[config.mk]
export PLATFORM = asap7
export DESIGN_NAME = pipe_hazard_ctrl
export DESIGN_NICKNAME = d
export VERILOG_FILES = /design/src/rtl/pipe_ctrl_pkg.sv /design/src/rtl/perf_counter.sv /design/src/rtl/pipe_hazard_ctrl.sv
export SDC_FILE = /design/constraint.sdc
export NUM_CORES = 1
export LEC_CHECK = 0
export ABC_AREA = 1
export BUFFER_PORTS_ARGS = -buffer_cell BUFx2_ASAP7_75t_R
export CELL_PAD_IN_SITES_DETAIL_PLACEMENT = 1
export CELL_PAD_IN_SITES_GLOBAL_PLACEMENT = 2
export CORE_MARGIN = 1.2
export CORE_UTILIZATION = 25
export CORNER = BC
export DETAILED_ROUTE_END_ITERATION = 16
export PLACE_DENSITY_LB_ADDON = 0.1
export SKIP_LAST_GASP = 1
export SYNTH_ARGS = -nofsm -noshare
export SYNTH_HDL_FRONTEND = slang
export SYNTH_SLANG_ARGS = --single-unit
[constraint.sdc]
# times in ps, capacitances in fF
create_clock -name clk -period 171 [get_ports clk]
set_input_delay 25.65 -clock clk [delete_from_list [all_inputs] [get_ports clk]]
set_output_delay 25.65 -clock clk [all_outputs]
set_load 1 [all_outputs]
[src/rtl/pipe_ctrl_pkg.sv]
// Shared types and constants for the 5-stage pipeline hazard/control stage.
package pipe_ctrl_pkg;

   localparam int REG_IDX_W = 5;
   localparam int CNT_W     = 2;

   typedef logic [REG_IDX_W-1:0] reg_idx_t;
   typedef logic [CNT_W-1:0]     lu_cnt_t;

   typedef enum logic {
      RUN      = 1'b0,
      LU_STALL = 1'b1
   } hz_state_t;

   localparam reg_idx_t XZR_IDX_DEFAULT = reg_idx_t'(31);
   localparam lu_cnt_t  CNT_ONE         = lu_cnt_t'(1);

endpackage

[src/rtl/perf_counter.sv]
// 32-bit wrapping event counter; advances by one on each clock with en_i high.
module perf_counter (
   input  logic        clk,
   input  logic        reset_n,
   input  logic        en_i,
   output logic [31:0] count_o
);

   logic [31:0] count_q, count_d;

   assign count_d = en_i ? count_q + 32'd1 : count_q;
   assign count_o = count_q;

   always_ff @(posedge clk or negedge reset_n) begin
      if (!reset_n) begin
         count_q <= '0;
      end else begin
         count_q <= count_d;
      end
   end

endmodule

[src/rtl/pipe_hazard_ctrl.sv]
// Pipeline control: valid-bit tracking, load-use stall FSM, branch flush, global freeze.
// Define PIPE_HAZARD_PERF_EN to add the stall/flush/retire performance counters.
module pipe_hazard_ctrl
   import pipe_ctrl_pkg::*;
#(
   parameter reg_idx_t XZR_IDX         = XZR_IDX_DEFAULT,
   parameter int       LOAD_USE_CYCLES = 1
) (
   input  logic        clk,
   input  logic        reset_n,
   input  logic        fetch_valid,
   input  reg_idx_t    id_rs1,
   input  reg_idx_t    id_rs2,
   input  logic        id_uses_rs1,
   input  logic        id_uses_rs2,
   input  reg_idx_t    id_rd,
   input  logic        id_is_load,
   input  logic        id_reg_write,
   input  logic        br_taken,
   input  logic        ext_stall,
   output logic        pc_en,
   output logic        ifid_en,
   output logic        ifid_flush,
   output logic        idex_bubble,
   output logic        id_valid,
   output logic        ex_valid,
   output logic        mem_valid,
   output logic        wb_valid,
   output logic        wb_reg_write_en,
   output logic        lu_stall,
`ifdef PIPE_HAZARD_PERF_EN
   output logic [31:0] stall_cycles,
   output logic [31:0] flush_count,
   output logic [31:0] retired,
`endif
   output hz_state_t   dbg_state,
   output lu_cnt_t     dbg_cnt
);

   hz_state_t state_q, state_d;
   lu_cnt_t   cnt_q, cnt_d;

   logic      id_valid_q, ex_valid_q, mem_valid_q, wb_valid_q;
   logic      id_valid_d, ex_valid_d;
   reg_idx_t  ex_rd_q;
   logic      ex_is_load_q, ex_reg_write_q, mem_reg_write_q, wb_reg_write_q;
   logic      hz, lu_active;

   // A load in EX blocks a dependent ID instruction until forwarding can cover it.
   assign hz = ex_valid_q & ex_is_load_q & (ex_rd_q != XZR_IDX) & id_valid_q &
               ((id_uses_rs1 & (id_rs1 == ex_rd_q)) | (id_uses_rs2 & (id_rs2 == ex_rd_q)));
   assign lu_active = (state_q == LU_STALL) | hz;

   always_ff @(posedge clk or negedge reset_n) begin
      if (!reset_n) begin
         state_q <= RUN;
         cnt_q   <= '0;
      end else begin
         state_q <= state_d;
         cnt_q   <= cnt_d;
      end
   end

   always_comb begin
      state_d = state_q;
      cnt_d   = cnt_q;
      if (!ext_stall) begin
         if (br_taken) begin
            state_d = RUN;
            cnt_d   = '0;
         end else begin
            case (state_q)
               RUN: begin
                  if (hz && (LOAD_USE_CYCLES > 1)) begin
                     state_d = LU_STALL;
                     cnt_d   = lu_cnt_t'(LOAD_USE_CYCLES - 1);
                  end
               end
               LU_STALL: begin
                  if (cnt_q == CNT_ONE) begin
                     state_d = RUN;
                     cnt_d   = '0;
                  end else begin
                     cnt_d = cnt_q - CNT_ONE;
                  end
               end
               default: begin
                  state_d = RUN;
                  cnt_d   = '0;
               end
            endcase
         end
      end
   end

   // Priority: reset, then global freeze, then branch flush, then load-use stall.
   always_comb begin
      pc_en       = 1'b1;
      ifid_en     = 1'b1;
      ifid_flush  = 1'b0;
      idex_bubble = 1'b0;
      lu_stall    = 1'b0;
      if (!reset_n || ext_stall) begin
         pc_en   = 1'b0;
         ifid_en = 1'b0;
      end else if (br_taken) begin
         ifid_flush  = 1'b1;
         idex_bubble = 1'b1;
      end else if (lu_active) begin
         pc_en       = 1'b0;
         ifid_en     = 1'b0;
         idex_bubble = 1'b1;
         lu_stall    = 1'b1;
      end
   end

   assign ex_valid_d = idex_bubble ? 1'b0 : id_valid_q;
   assign id_valid_d = ifid_flush ? 1'b0 : (ifid_en ? fetch_valid : id_valid_q);

   always_ff @(posedge clk or negedge reset_n) begin
      if (!reset_n) begin
         id_valid_q      <= 1'b0;
         ex_valid_q      <= 1'b0;
         mem_valid_q     <= 1'b0;
         wb_valid_q      <= 1'b0;
         ex_rd_q         <= '0;
         ex_is_load_q    <= 1'b0;
         ex_reg_write_q  <= 1'b0;
         mem_reg_write_q <= 1'b0;
         wb_reg_write_q  <= 1'b0;
      end else if (!ext_stall) begin
         id_valid_q      <= id_valid_d;
         ex_valid_q      <= ex_valid_d;
         mem_valid_q     <= ex_valid_q;
         wb_valid_q      <= mem_valid_q;
         ex_rd_q         <= id_rd;
         ex_is_load_q    <= id_is_load;
         ex_reg_write_q  <= id_reg_write;
         mem_reg_write_q <= ex_reg_write_q;
         wb_reg_write_q  <= mem_reg_write_q;
      end
   end

   assign id_valid        = id_valid_q;
   assign ex_valid        = ex_valid_q;
   assign mem_valid       = mem_valid_q;
   assign wb_valid        = wb_valid_q;
   assign wb_reg_write_en = wb_valid_q & wb_reg_write_q;
   assign dbg_state       = state_q;
   assign dbg_cnt         = cnt_q;

`ifdef PIPE_HAZARD_PERF_EN
   perf_counter u_stall_cnt (
      .clk     (clk),
      .reset_n (reset_n),
      .en_i    (lu_stall & ~ext_stall),
      .count_o (stall_cycles)
   );

   perf_counter u_flush_cnt (
      .clk     (clk),
      .reset_n (reset_n),
      .en_i    (br_taken & ~ext_stall),
      .count_o (flush_count)
   );

   perf_counter u_retire_cnt (
      .clk     (clk),
      .reset_n (reset_n),
      .en_i    (wb_valid_q & ~ext_stall),
      .count_o (retired)
   );
`endif

endmodule

== After elaboration in Yosys (flattened, before gate mapping) ==
Index checks and enable logic that the tools add are counted.

* Shift-type cells: 0
* Equal/unequal tests: 4
* Multiply operators: 0
* Multiplexer cells: 19
* Divide/modulo/power cells: 0
* Bitwise operators: 10
* Magnitude comparators: 0
* $add $sub $neg: 1
* Reductions and logical operators: 6

{| class="wikitable"
|+ Operator list
! operator !! number
|-
| $mux W1 || 16
|-
| $eq A5 B5 Y1 || 2
|-
| $and A1 B1 Y1 || 7
|-
| $mux W2 || 3
|-
| $ne A5 B5 Y1 const B || 1
|-
| $reduce_and A2 Y1 || 2
|-
| $reduce_bool A2 Y1 || 2
|-
| $eq A2 B1 Y1 const B || 1
|-
| $or A1 B1 Y1 || 2
|-
| $sub A2 B1 Y2 const B || 1
|-
| $logic_not A1 Y1 || 1
|-
| $logic_or A1 B1 Y1 || 1
|-
| $not A1 Y1 || 1
|}

* RAM bits: 0
* Latch bits: 0
* Bits of input ports: 24
* ROM bits: 0
* Output and inout bits: 13
* Flip-flop bits (word level): 16
* Memories: 0
* Word-level logic and storage cells: 51

== Longest topological paths before layout ==
Gate-level depths: netlist (run 1).

* Depth in word-level cells: 10
* Mapped depth: 8
* Gate-level depth less buffers: 8

== Worst setup path after synthesis (run 1) ==
No wires, ideal clock.

* Path kind: register -> output
* Start: register ex_rd_q[2]
* End: output pc_en
* Arrival: 154.8 ps
* Path buffers: 1
* Setup slack: -9.4 ps
* Cell stages (with the launch flop): 8
* Required time: 145.4 ps
* Cell sequence: DFFASRHQNx1 XOR2x2 NAND2x2 NOR3x1 OAI21x1 AOI21x1 NOR2x1 BUFx2

* Longest elaborated chain between the ends: 8
* Elaborated cells on any way between the ends: 13
* Classes of those cells: eq/ne: 3; mux: 3; bitwise: 7

{| class="wikitable"
|+ Ends and longest elaborated chain
! element !! line !! RTL
|-
| from (decl) || pipe_hazard_ctrl.sv:45 || <nowiki>reg_idx_t ex_rd_q;</nowiki>
|-
| from (signal assigned) || pipe_hazard_ctrl.sv:136 || <nowiki>ex_rd_q <= id_rd;</nowiki>
|-
| $ne A5 B5 Y1 / $eq A5 B5 Y1 (equally long branches) || pipe_hazard_ctrl.sv:50, pipe_hazard_ctrl.sv:51 ||
|-
| $and A1 B1 Y1 (on tied branches) || pipe_hazard_ctrl.sv:50, pipe_hazard_ctrl.sv:51 ||
|-
| $and A1 B1 Y1 / $or A1 B1 Y1 (equally long branches) || pipe_hazard_ctrl.sv:50, pipe_hazard_ctrl.sv:51 ||
|-
| $and A1 B1 Y1 (*) || pipe_hazard_ctrl.sv:50 || <nowiki>assign hz = ex_valid_q & ex_is_load_q & (ex_rd_q != XZR_IDX) & id_valid_q &</nowiki>
|-
| $or A1 B1 Y1 (*) || pipe_hazard_ctrl.sv:52 || <nowiki>assign lu_active = (state_q == LU_STALL) | hz;</nowiki>
|-
| $mux W1 (*) (3 in series) || n/a ||
|-
| to (decl) || pipe_hazard_ctrl.sv:21 || <nowiki>output logic pc_en,</nowiki>
|}

Every way passes the cells marked *; elsewhere a longest branch is shown, timed or not.

== Worst setup path after layout (run 1) ==
* Start: register ex_rd_q[3]
* End: output lu_stall

* Longest elaborated chain between the ends: 8
* Elaborated cells on any way between the ends: 13
* Classes of those cells: eq/ne: 3; mux: 3; bitwise: 7

{| class="wikitable"
|+ Ends and longest elaborated chain
! element !! line !! RTL
|-
| $ne A5 B5 Y1 / $eq A5 B5 Y1 (equally long branches) || pipe_hazard_ctrl.sv:50, pipe_hazard_ctrl.sv:51 ||
|-
| $and A1 B1 Y1 (on tied branches) || pipe_hazard_ctrl.sv:50, pipe_hazard_ctrl.sv:51 ||
|-
| $and A1 B1 Y1 / $or A1 B1 Y1 (equally long branches) || pipe_hazard_ctrl.sv:50, pipe_hazard_ctrl.sv:51 ||
|-
| $and A1 B1 Y1 (*) || pipe_hazard_ctrl.sv:50 ||
|-
| $or A1 B1 Y1 (*) || pipe_hazard_ctrl.sv:52 ||
|-
| $mux W1 (*) || pipe_hazard_ctrl.sv:109 || <nowiki>end else if (lu_active) begin</nowiki>
|-
| $mux W1 (*) || pipe_hazard_ctrl.sv:106 || <nowiki>end else if (br_taken) begin</nowiki>
|-
| $mux W1 (*) || pipe_hazard_ctrl.sv:103 || <nowiki>if (!reset_n || ext_stall) begin</nowiki>
|-
| to (decl) || pipe_hazard_ctrl.sv:30 || <nowiki>output logic lu_stall,</nowiki>
|}

Marked as above.

==> flow_metrics.env, run 1 <==
export IMPL_fp_dieH_um=10.4
export IMPL_slowest_stage="DFFASRHQNx1"
export IMPL_crit_chain="XOR2x2 > NAND2x2 > NOR3x1 > OAI21x1 > AOI21x1 > AND2x2 > BUFx3"
export IMPL_wirelength_m2_um=157
export IMPL_viasPerCell=4.84
export IMPL_clock_sinks=16
export IMPL_core_um2=62.2
export IMPL_worst_slew_pin_slew_ps=49.5
export IMPL_slew_violations=0
export IMPL_grt_pass1_wl_um=601
export IMPL_power_total_uw=386
export IMPL_nNetsFinal=207
export IMPL_crit_buf_inv=1
export IMPL_power_density_nw_per_um2=17100
export IMPL_yosysTopAreaCellShare_pct=38.1
export IMPL_path_clk_slew_ps=22
export IMPL_rsz0062_at_grt="yes"
export IMPL_yosys_warnings=1
export IMPL_cts_tree="done"
export IMPL_avgRoutedWirePerCell_um=1.50
export IMPL_period_needed_ps=224
export IMPL_wirelength_um=360
export IMPL_layout_setup_ws_ps=-52.9
export IMPL_die_x_um=10.4
export IMPL_fmax_ghz=4.47
export IMPL_final_util_pct=36.2
export IMPL_cts_root_buf="BUFx2"
export IMPL_synthTopCellsByArea="DFFASRHQNx1, XOR2x2, NOR2x1"
export IMPL_ys_types=23
export IMPL_grt_overflow_total=0
export IMPL_area_growth_pct=41.5
export IMPL_critical_path_top_delay_family="flip-flops"
export IMPL_die_area_um2=108
export IMPL_violations="negative setup slack"
export IMPL_dpl_cell_count=232
export IMPL_io_buffers=36
export IMPL_cts_hold_buf=0
export IMPL_power_leakage_uw=0.0122
export IMPL_slew_headroom_pct=84.5
export IMPL_status="complete, but fails checks"
export IMPL_setup_viol=6
export IMPL_start_kind="flop"
export IMPL_dr_max_layer_used="M5"
export IMPL_vias=1161
export IMPL_holdCritPathClass="primary input to flop"
export IMPL_final_cells=240
export IMPL_wl_m4_um=20
export IMPL_ant_nets=0
export IMPL_crit_required_ps=145
export IMPL_drv_cap=0
export IMPL_crit_path_max_incr_delay_ps=58
export IMPL_final_hold_viol_count=0
export IMPL_start_util_pct=25.6
export IMPL_synthCells=114
export IMPL_period_share_pct=131
export IMPL_grt_start_max_net_pins=20
export IMPL_num_io_pins=37
export IMPL_first_global_vias=1246
export IMPL_cp_max_fo=5
export IMPL_dr_pass1_iters=2
export IMPL_yosysTopAreaCell="DFFASRHQNx1"
export IMPL_drtIter0Drc=16
export IMPL_ys_seq_area_share_pct=38.1
export IMPL_hpwl_um=292
export IMPL_htreeDepth=1
export IMPL_crit_type="flop to output port"
export IMPL_max_clock_path_buffers=2
export IMPL_synth_seq_cells=16
export IMPL_skew_ps=2.16
export IMPL_pre_cts_ws_ps=-21.8
export IMPL_antennaDiodeCount=0
export IMPL_drive_gt1_share_pct=48.4
export IMPL_crit_arrival_ps=198
export IMPL_clock_latency_ps=33
export IMPL_place_congestion=0.549
export IMPL_grt_usage_pct=4.37
export IMPL_synth_area_per_cell_um2=0.140
export IMPL_peakVddDrop_uv=3830
export IMPL_dr_wl_m3_um=166
export IMPL_row_count=29
export IMPL_drc=0
export IMPL_endpoint_kind="output port"
export IMPL_cts_buffers=3
export IMPL_netlist_area_um2=15.9
-- metrics by stage --
step	hold WS [ps]	cell area, µm²	setup TNS [ps]
6_report	1.69	22.5	-232
5_1_grt	0.295	22.5	-292
4_1_cts	0.975	22.5	-245
3_5_place_dp	39.8	21.7	-105
3_3_place_gp	38.5	21.7	-104
2_1_floorplan	8.75	16.6	-9.21
-- worst register-to-register path, stage delays in order (launching register included) --
cell and delay (ps):
DFFASRHQNx1 58, XOR2x2 31, NAND2x2 10, NOR2x1 9, NAND2x1 9, NAND2x1 8
AOI21x1 13, AOI21x1 11, BUFx3 15, OAI21x1 8
-- kinds of logic (layout without fill, tap and decap cells) --
kind of cell / after synthesis / in the layout / synth area share, %
XOR/XNOR: 15 / 15 / 15.1
flip-flops: 16 / 16 / 38.1
other: 1 / 16 / 0.275
AND/OR/NAND/NOR: 40 / 40 / 25.1
AO/OA/AOI/OAI: 24 / 24 / 15.1
buffers and inverters: 18 / 71 / 6.32
-- metal layers --
metal	GRT usage, %	vias up
M1	-	476
M2	9.29	617
M3	8.49	47
M4	1.78	21
M5	1.77	0
M6	0	0
M7	0	-
-- report_power, final --
part	total (µW)	leakage (µW)	internal [µW]	switching, µW
Combinational	150	0.0101	82.2	67.5
Clock	98.2	0.000283	50.0	48.2
Sequential	138	0.00180	124	13.8
-- flip-flops by register name, summed over array words and instances, names as in the netlist --
register	cells
id_valid	1
dbg_cnt	2
ex_reg_write_q	1
wb_reg_write_q	1
ex_valid	1
ex_rd_q	5
mem_valid	1
ex_is_load_q	1
mem_reg_write_q	1
wb_valid	1
dbg_state	1
-- what timing repair did --
| action | CTS | global route |
|---|---|---|
| setup buffers | 5 | 0 |
| endpoints found under the setup margin | 6 | 6 |
| resized for setup | 3 | 1 |
| pin swaps | 10 | 3 |
-- cell usage after synthesis --
| cell type | count |
|---|---|
| AOI21x1 | 5 |
| OA21x2 | 3 |
| XOR2x2 | 10 |
| TIEHIx1 | 1 |
| AO21x1 | 12 |
| NAND3x1 | 2 |
| NAND2x2 | 3 |
| INVx1 | 10 |
| INVx2 | 3 |
| AND2x2 | 4 |
| NOR3x1 | 2 |
| NAND2x1 | 8 |
| OA211x2 | 1 |
| NOR2x1 | 15 |
| OAI21x1 | 3 |
| OR2x4 | 1 |
| DFFASRHQNx1 | 16 |
| XNOR2x2 | 5 |
| OR3x1 | 1 |
| BUFx2 | 3 |
| INVx4 | 1 |
| BUFx3 | 1 |
| AND3x1 | 4 |
-- area by class of cell --
type / count / area [µm²]
multi-input combinational: 79 / 8.81
tap: 58 / 1.69
timing repair buffer: 53 / 4.17
inverter: 14 / 0.700
clock buffer: 4 / 0.394
tie: 16 / 0.700
sequential: 16 / 6.07
fill: 391 / 39.6
-- cell usage in the layout, fill, tap and decap left out, drive strengths merged --
cell type / synthesis / final
AO21: 12 / 12
NOR3: 2 / 2
OR3: 1 / 1
NAND3: 2 / 2
DFFASRHQN: 16 / 16
OA21: 3 / 3
OA211: 1 / 1
OR2: 1 / 1
AOI21: 5 / 5
NAND2: 11 / 11
BUF: 4 / 57
XNOR2: 5 / 5
AND3: 4 / 4
OAI21: 3 / 3
XOR2: 10 / 10
AND2: 4 / 4
NOR2: 15 / 15
INV: 14 / 14
TIEHI: 1 / 16
-- final timing paths --
check | to | slack [ps] | from | depth (start not counted)
worst min register to register | wb_reg_write_q$_DFFE_PN0N_ | 40 | mem_reg_write_q$_DFFE_PN0N_ | 1
worst max-delay path | lu_stall | -53 | ex_rd_q[3]$_DFFE_PN0N_ | 7
worst min-delay path | ex_reg_write_q$_DFFE_PN0N_ | 2 | id_reg_write | 2
worst max register to register | ex_valid$_DFFE_PN0N_ | -14 | ex_rd_q[3]$_DFFE_PN0N_ | 9
min in group asynchronous | ex_rd_q[1]$_DFFE_PN0N_ | 4 | reset_n | 2
max in group asynchronous | ex_reg_write_q$_DFFE_PN0N_ | 155 | reset_n | 2
Power figures use the tool's default switching activity.
==> run 2: changes to the inputs <==
CORE_MARGIN = default   (was 1.2)
CORE_UTILIZATION = 30   (was 25)
==> run 2 against run 1 <==
  * The run still ends with negative setup slack unresolved
  * Count of clock-buffer cells in the layout unchanged
  * Die area fell by 20%
  * First-iteration DRC count unchanged
  * Clock skew is 0.095 ps higher
  * Cell count increased by 0.83%
  * Core utilization is 9.0 points higher
  * Critical path depth unchanged
  * Combinational power increased by 3%
  * Fmax down 1.3%
==> flow_metrics.env, run 2 (same netlist as run 1, synthesis figures left out) <==
export IMPL_start_kind="flop"
export IMPL_grt_overflow_total=0
export IMPL_die_x_um=9.28
export IMPL_cts_buffers=3
export IMPL_slew_violations=0
export IMPL_cp_max_fo=3
export IMPL_hold_start="id_rd[2]"
export IMPL_grt_usage_pct=5.36
export IMPL_crit_arrival_ps=201
export IMPL_r2r_start="ex_rd_q[2]$_DFFE_PN0N_"
export IMPL_viasPerCell=5.05
export IMPL_wirelength_um=350
export IMPL_status="complete, but fails checks"
export IMPL_dpl_cell_count=226
export IMPL_antennaDiodeCount=0
export IMPL_dr_pass1_iters=3
export IMPL_worstRegToRegCells=9
export IMPL_final_cells=242
export IMPL_drive_gt1_share_pct=50.5
export IMPL_final_common_cell="BUFx2"
export IMPL_crit_path_max_incr_delay_ps=56
export IMPL_skew_ps=2.25
export IMPL_htreeDepth=1
export IMPL_worst_slew_pin_slew_ps=48.5
export IMPL_fp_dieH_um=9.28
export IMPL_peakVddDrop_uv=2910
export IMPL_cp_startpoint="ex_rd_q[2]$_DFFE_PN0N_"
export IMPL_start_util_pct=31.3
export IMPL_clock_latency_ps=33
export IMPL_place_congestion=0.530
export IMPL_power_leakage_uw=0.0126
export IMPL_violations="negative setup slack"
export IMPL_drv_cap=0
export IMPL_crit_chain="XOR2x2 > NAND2x2 > NOR3x1 > OAI21x1 > AOI21x1 > AND2x2 > BUFx2"
export IMPL_largest_reg_flops=5
export IMPL_power_density_nw_per_um2=17000
export IMPL_period_share_pct=133
export IMPL_layout_setup_ws_ps=-55.9
export IMPL_max_clock_path_buffers=2
export IMPL_die_area_um2=86.2
export IMPL_num_io_pins=37
export IMPL_slew_headroom_pct=84.8
export IMPL_vias=1223
export IMPL_cp_num_cells=7
export IMPL_path_clk_slew_ps=22
export IMPL_grt_start_max_net_pins=20
export IMPL_fmax_ghz=4.41
export IMPL_final_hold_viol_count=0
export IMPL_power_total_uw=392
export IMPL_slowest_stage="DFFASRHQNx1"
export IMPL_first_global_vias=1267
export IMPL_nNetsFinal=215
export IMPL_avgRoutedWirePerCell_um=1.45
export IMPL_crit_buf_inv=1
export IMPL_hpwl_um=284
export IMPL_rsz0062_at_grt="yes"
export IMPL_final_cell_mix="BUFx2, BUFx3, DFFASRHQNx1, TIEHIx1, NOR2x1"
export IMPL_crit_type="flop to output port"
export IMPL_period_needed_ps=227
export IMPL_drc=0
export IMPL_largest_register="ex_rd_q"
export IMPL_drtIter0Drc=16
export IMPL_clock_sinks=16
export IMPL_min_path_cells=2
export IMPL_critical_path_top_delay_family="flip-flops"
export IMPL_ant_nets=0
export IMPL_grt_pass1_wl_um=581
export IMPL_cts_tree="done"
export IMPL_holdCritPathClass="primary input to flop"
export IMPL_row_count=26
export IMPL_core_um2=50.8
export IMPL_io_buffers=36
export IMPL_area_growth_pct=44.4
export IMPL_setup_viol=6
export IMPL_cts_root_buf="BUFx2"
export IMPL_endpoint_kind="output port"
export IMPL_crit_required_ps=145
==> run 2: cell count changes in the layout (fill, tap and decap cells not counted) <==
| cell | previous run | this run |
|---|---|---|
| BUFx6f | 0 | 1 |
| BUFx2 | 35 | 43 |
| BUFx3 | 21 | 20 |
==> run 2: final cells by class <==
| cell class | instances | area, µm² |
|---|---|---|
| multi-input cells | 79 | 8.81 |
| fillers | 374 | 27.8 |
| flip-flops and latches | 16 | 6.07 |
| inverters | 14 | 0.700 |
| clock buffers | 4 | 0.394 |
| repair buffers | 61 | 4.81 |
| well taps | 52 | 1.52 |
| tie cells | 16 | 0.700 |
==> run 2: routing by layer <==
metal,vias up,wire length [µm],global-route usage (%)
M7,-,0,0
M6,0,0,0
M5,0,20,2.71
M4,23,19,1.94
M3,49,166,10.2
M2,659,143,11.3
M1,492,-,-
==> run 2: stage by stage <==
step | instance area (µm²) | hold WS, ps | utilization (%) | setup WS (ps) | setup TNS (ps)
2_1_floorplan | 16.6 | 8.75 | - | -9.21 | -9.21
3_3_place_gp | 21.5 | 29.8 | 42.4 | -19.9 | -89.8
3_5_place_dp | 21.5 | 29.7 | 42.4 | -19.5 | -95.0
4_1_cts | 22.5 | 0.358 | 44.3 | -58.9 | -252
5_1_grt | 23.0 | 0.0219 | 45.3 | -65.3 | -296
6_report | 23.0 | 2.05 | 45.3 | -55.9 | -245
==> run 2: worst paths after layout <==
kind                                          endpoint  slack [ps]
setup / recovery                              lu_stall         -56
hold / removal                  ex_rd_q[2]$_DFFE_PN0N_           2
setup reg to reg                  ex_valid$_DFFE_PN0N_         -19
hold reg to reg             wb_reg_write_q$_DFFE_PN0N_          39
max in group asynchronous        dbg_state$_DFFE_PN0N_         118
min in group asynchronous  mem_reg_write_q$_DFFE_PN0N_          12
==> run 2: report_power, final <==
part	switching [µW]	internal [µW]
Sequential	14.2	124
Combinational	68.5	86.9
Clock	48.0	50.0
==> run 2: repair_timing <==
action / 4_1_cts / 5_1_grt
endpoints found under the setup margin: 6 / 6
pin swaps: 6 / 11
hold buffers: 3 / 4
hold endpoints to repair: 8 / 4
setup buffers: 4 / 2
resized for setup: 3 / 0
gates cloned: 0 / 0
==> run 3: changes to the inputs <==
ABC_AREA = 0   (was 1)
CORE_UTILIZATION = 29   (was 30)
==> run 3 against run 2 <==
  * The flow still finishes with violations (negative setup slack)
  * Global-route usage shrank 0.061 points
  * Register-to-register slack improved by 10 ps
  * Sequential power fell by 4%
  * Worst hold slack improved by 0.099 ps
  * Non-clock buffer count is 12 lower
  * Synthesized area decreased by 12%
  * Die area fell by 7.2%
  * Worst setup slack lost 2.8 ps
==> flow_metrics.env, run 3 <==
export IMPL_p_int_uw=235
export IMPL_grt_usage_pct=5.30
export IMPL_place_congestion=0.563
export IMPL_crit_arrival_ps=204
export IMPL_yosys_area_share_simple_pct=18.4
export IMPL_yosysTopAreaCell="DFFASRHQNx1"
export IMPL_largest_reg_flops=5
export IMPL_endpoint_kind="output port"
export IMPL_synth_comb_area_leader="compound AO/OA/AOI/OAI gates"
export IMPL_hpwl_um=260
export IMPL_drc=0
export IMPL_status="complete, but fails checks"
export IMPL_start_kind="flop"
export IMPL_largest_register="ex_rd_q"
export IMPL_synthCells=96
export IMPL_setup_viol=6
export IMPL_synthTopCellsByCount="DFFASRHQNx1, INVx1, NAND2x1, XOR2x2, OAI21x1"
export IMPL_die_area_um2=80.0
export IMPL_area_growth_pct=42.5
export IMPL_synth_async_sr_flop_share_pct=100
export IMPL_fp_dieH_um=8.94
export IMPL_wl_m4_um=27
export IMPL_avgRoutedWirePerCell_um=1.52
export IMPL_start_util_pct=30.0
export IMPL_cp_max_fo=4
export IMPL_synth_seq_cells=16
export IMPL_viasPerCell=5.12
export IMPL_ant_nets=0
export IMPL_crit_type="flop to output port"
export IMPL_pre_cts_ws_ps=-20.3
export IMPL_clock_latency_ps=32
export IMPL_nFillCells=323
export IMPL_hold_slack_ps=2.15
export IMPL_io_buffers=36
export IMPL_yosys_warnings=1
export IMPL_worst_slew_pin_slew_ps=40.1
export IMPL_antennaDiodeCount=0
export IMPL_p_switching_uw=104
export IMPL_ys_types=23
export IMPL_grt_pass1_wl_um=528
export IMPL_cts_buffers=3
export IMPL_wirelength_m2_um=122
export IMPL_drive_gt1_share_pct=48.8
export IMPL_row_count=25
export IMPL_power_total_uw=339
export IMPL_power_share_sequential_pct=39.5
export IMPL_postPlaceCellArea_um2=19.4
export IMPL_grt_overflow_total=0
export IMPL_final_area_um2=19.9
export IMPL_synth_compound_area_share_pct=19.9
export IMPL_yosys_area_share_adder_pct=0
export IMPL_nNetsFinal=185
export IMPL_period_needed_ps=230
export IMPL_cts_tree="done"
export IMPL_synth_area_per_cell_um2=0.146
export IMPL_slew_headroom_pct=87.5
export IMPL_htreeDepth=1
export IMPL_num_io_pins=37
export IMPL_netlist_area_um2=14.0
export IMPL_fmax_ghz=4.35
export IMPL_power_density_nw_per_um2=17000
export IMPL_crit_required_ps=145
export IMPL_yosysMostFrequentCell="DFFASRHQNx1"
export IMPL_holdCritPathClass="primary input to async pin"
export IMPL_final_cell_mix="BUFx2, DFFASRHQNx1, TIEHIx1, INVx1, BUFx3"
export IMPL_synth_xor_area_share_pct=11.6
export IMPL_skew_ps=2.22
export IMPL_die_x_um=8.94
export IMPL_switching_share_pct=30.7
export IMPL_synthFlopType="DFFASRHQNx1"
export IMPL_path_clk_slew_ps=21
export IMPL_drv_cap=0
export IMPL_final_hold_viol_count=0
export IMPL_grt_start_max_net_pins=21
export IMPL_clockPowerShare_pct=28.2
export IMPL_core_um2=46.7
export IMPL_combPwrFrac_pct=32.3
export IMPL_cts_root_buf="BUFx2"
export IMPL_vias=1076
export IMPL_drtIter0Drc=9
export IMPL_tns_ps=-228
export IMPL_dr_wl_m3_um=148
export IMPL_power_leakage_uw=0.0102
export IMPL_max_clock_path_buffers=2
export IMPL_synthTopCellsByArea="DFFASRHQNx1, XOR2x2, OAI21x1"
export IMPL_ys_seq_area_share_pct=43.4
export IMPL_layout_setup_ws_ps=-58.7
export IMPL_slew_violations=0
export IMPL_yosysTopAreaCellShare_pct=43.4
export IMPL_dr_pass1_iters=3
export IMPL_first_global_vias=1152
export IMPL_clock_sinks=16
export IMPL_peakVddDrop_uv=3300
export IMPL_wirelength_um=319
export IMPL_violations="negative setup slack"
export IMPL_final_common_cell="BUFx2"
export IMPL_period_share_pct=134
export IMPL_rsz0062_at_grt="yes"
==> run 3: cell count changes after synthesis, sizes merged, moves of 2 or more <==
cell	delta
XNOR2	-5
NAND3	-2
NOR3	-2
AO21	-8
OA21	+4
INV	-2
AND4	+4
AOI21	-3
OAI21	+5
NOR2	-11
==> run 3: repair_timing <==
item	4_1_cts	5_1_grt
setup endpoints to repair	6	6
setup buffers	1	0
hold buffers	1	0
gates resized for setup	1	0
hold endpoints to repair	5	0
==> run 3: per-stage QoR <==
step / utilization, % / std cells
6_report: 42.7 / 210
5_1_grt: 42.7 / 210
4_1_cts: 42.7 / 210
3_5_place_dp: 41.5 / 204
3_3_place_gp: 41.5 / 204
2_1_floorplan: - / 111
==> run 3: metal layers <==
| layer | GRT usage (%) | part of all wire [%] | up-vias |
|---|---|---|---|
| M1 | - | - | 427 |
| M2 | 10.6 | 38 | 583 |
| M3 | 10.5 | 46 | 46 |
| M4 | 2.31 | 8.5 | 20 |
| M5 | 2.64 | 6.6 | 0 |
| M6 | 0 | 0 | 0 |
| M7 | 0 | 0 | - |
==> run 3: cell families (layout without fill, tap and decap cells) <==
logic type      after synthesis  count (layout)
simple gates                 28              28
compound gates               25              25
flops                        16              16
buf+inv                      16              65
xor+xnor                     10              10
other cells                   1              16
==> run 3: cell type report <==
cell class | count | area [µm²] | share of cell area (%)
Clock buffer | 4 | 0.394 | 1.98
Inverter | 12 | 0.525 | 2.63
Multi-Input combinational cell | 63 | 6.97 | 35.0
Sequential cell | 16 | 6.07 | 30.4
Tap cell | 50 | 1.46 | 7.32
Tie cell | 16 | 0.700 | 3.51
Timing Repair Buffer | 49 | 3.82 | 19.2
==> run 3: worst paths after layout <==
kind	start	endpoint	slack [ps]	cells after the start
worst min-delay path	reset_n	ex_is_load_q$_DFFE_PN0N_	2	2
worst max register to register	ex_rd_q[4]$_DFFE_PN0N_	ex_valid$_DFFE_PN0N_	-8	5
min in group clk	id_rd[3]	ex_rd_q[3]$_DFFE_PN0N_	2	3
worst min register to register	ex_is_load_q$_DFFE_PN0N_	ex_is_load_q$_DFFE_PN0N_	39	1
worst max-delay path	ex_rd_q[4]$_DFFE_PN0N_	idex_bubble	-59	6
max in group asynchronous	reset_n	mem_reg_write_q$_DFFE_PN0N_	130	3
==> run 3: power groups by stage <==
stage               Combinational, µW  Sequential [µW]  Clock, µW
finish                            109              134       95.6
detailed placement                108              137          0
global placement                  107              137          0
CTS                               110              134       98.0
floorplan                        64.3              138          0
global route                      115              135        102
==> run 3: critical path: stages, from the launching register on <==
cell	delay, ps
DFFASRHQNx1	56
XOR2x2	30
AND4x1	23
AOI22x1	11
OA211x2	28
NOR2x1	9
BUFx2	14
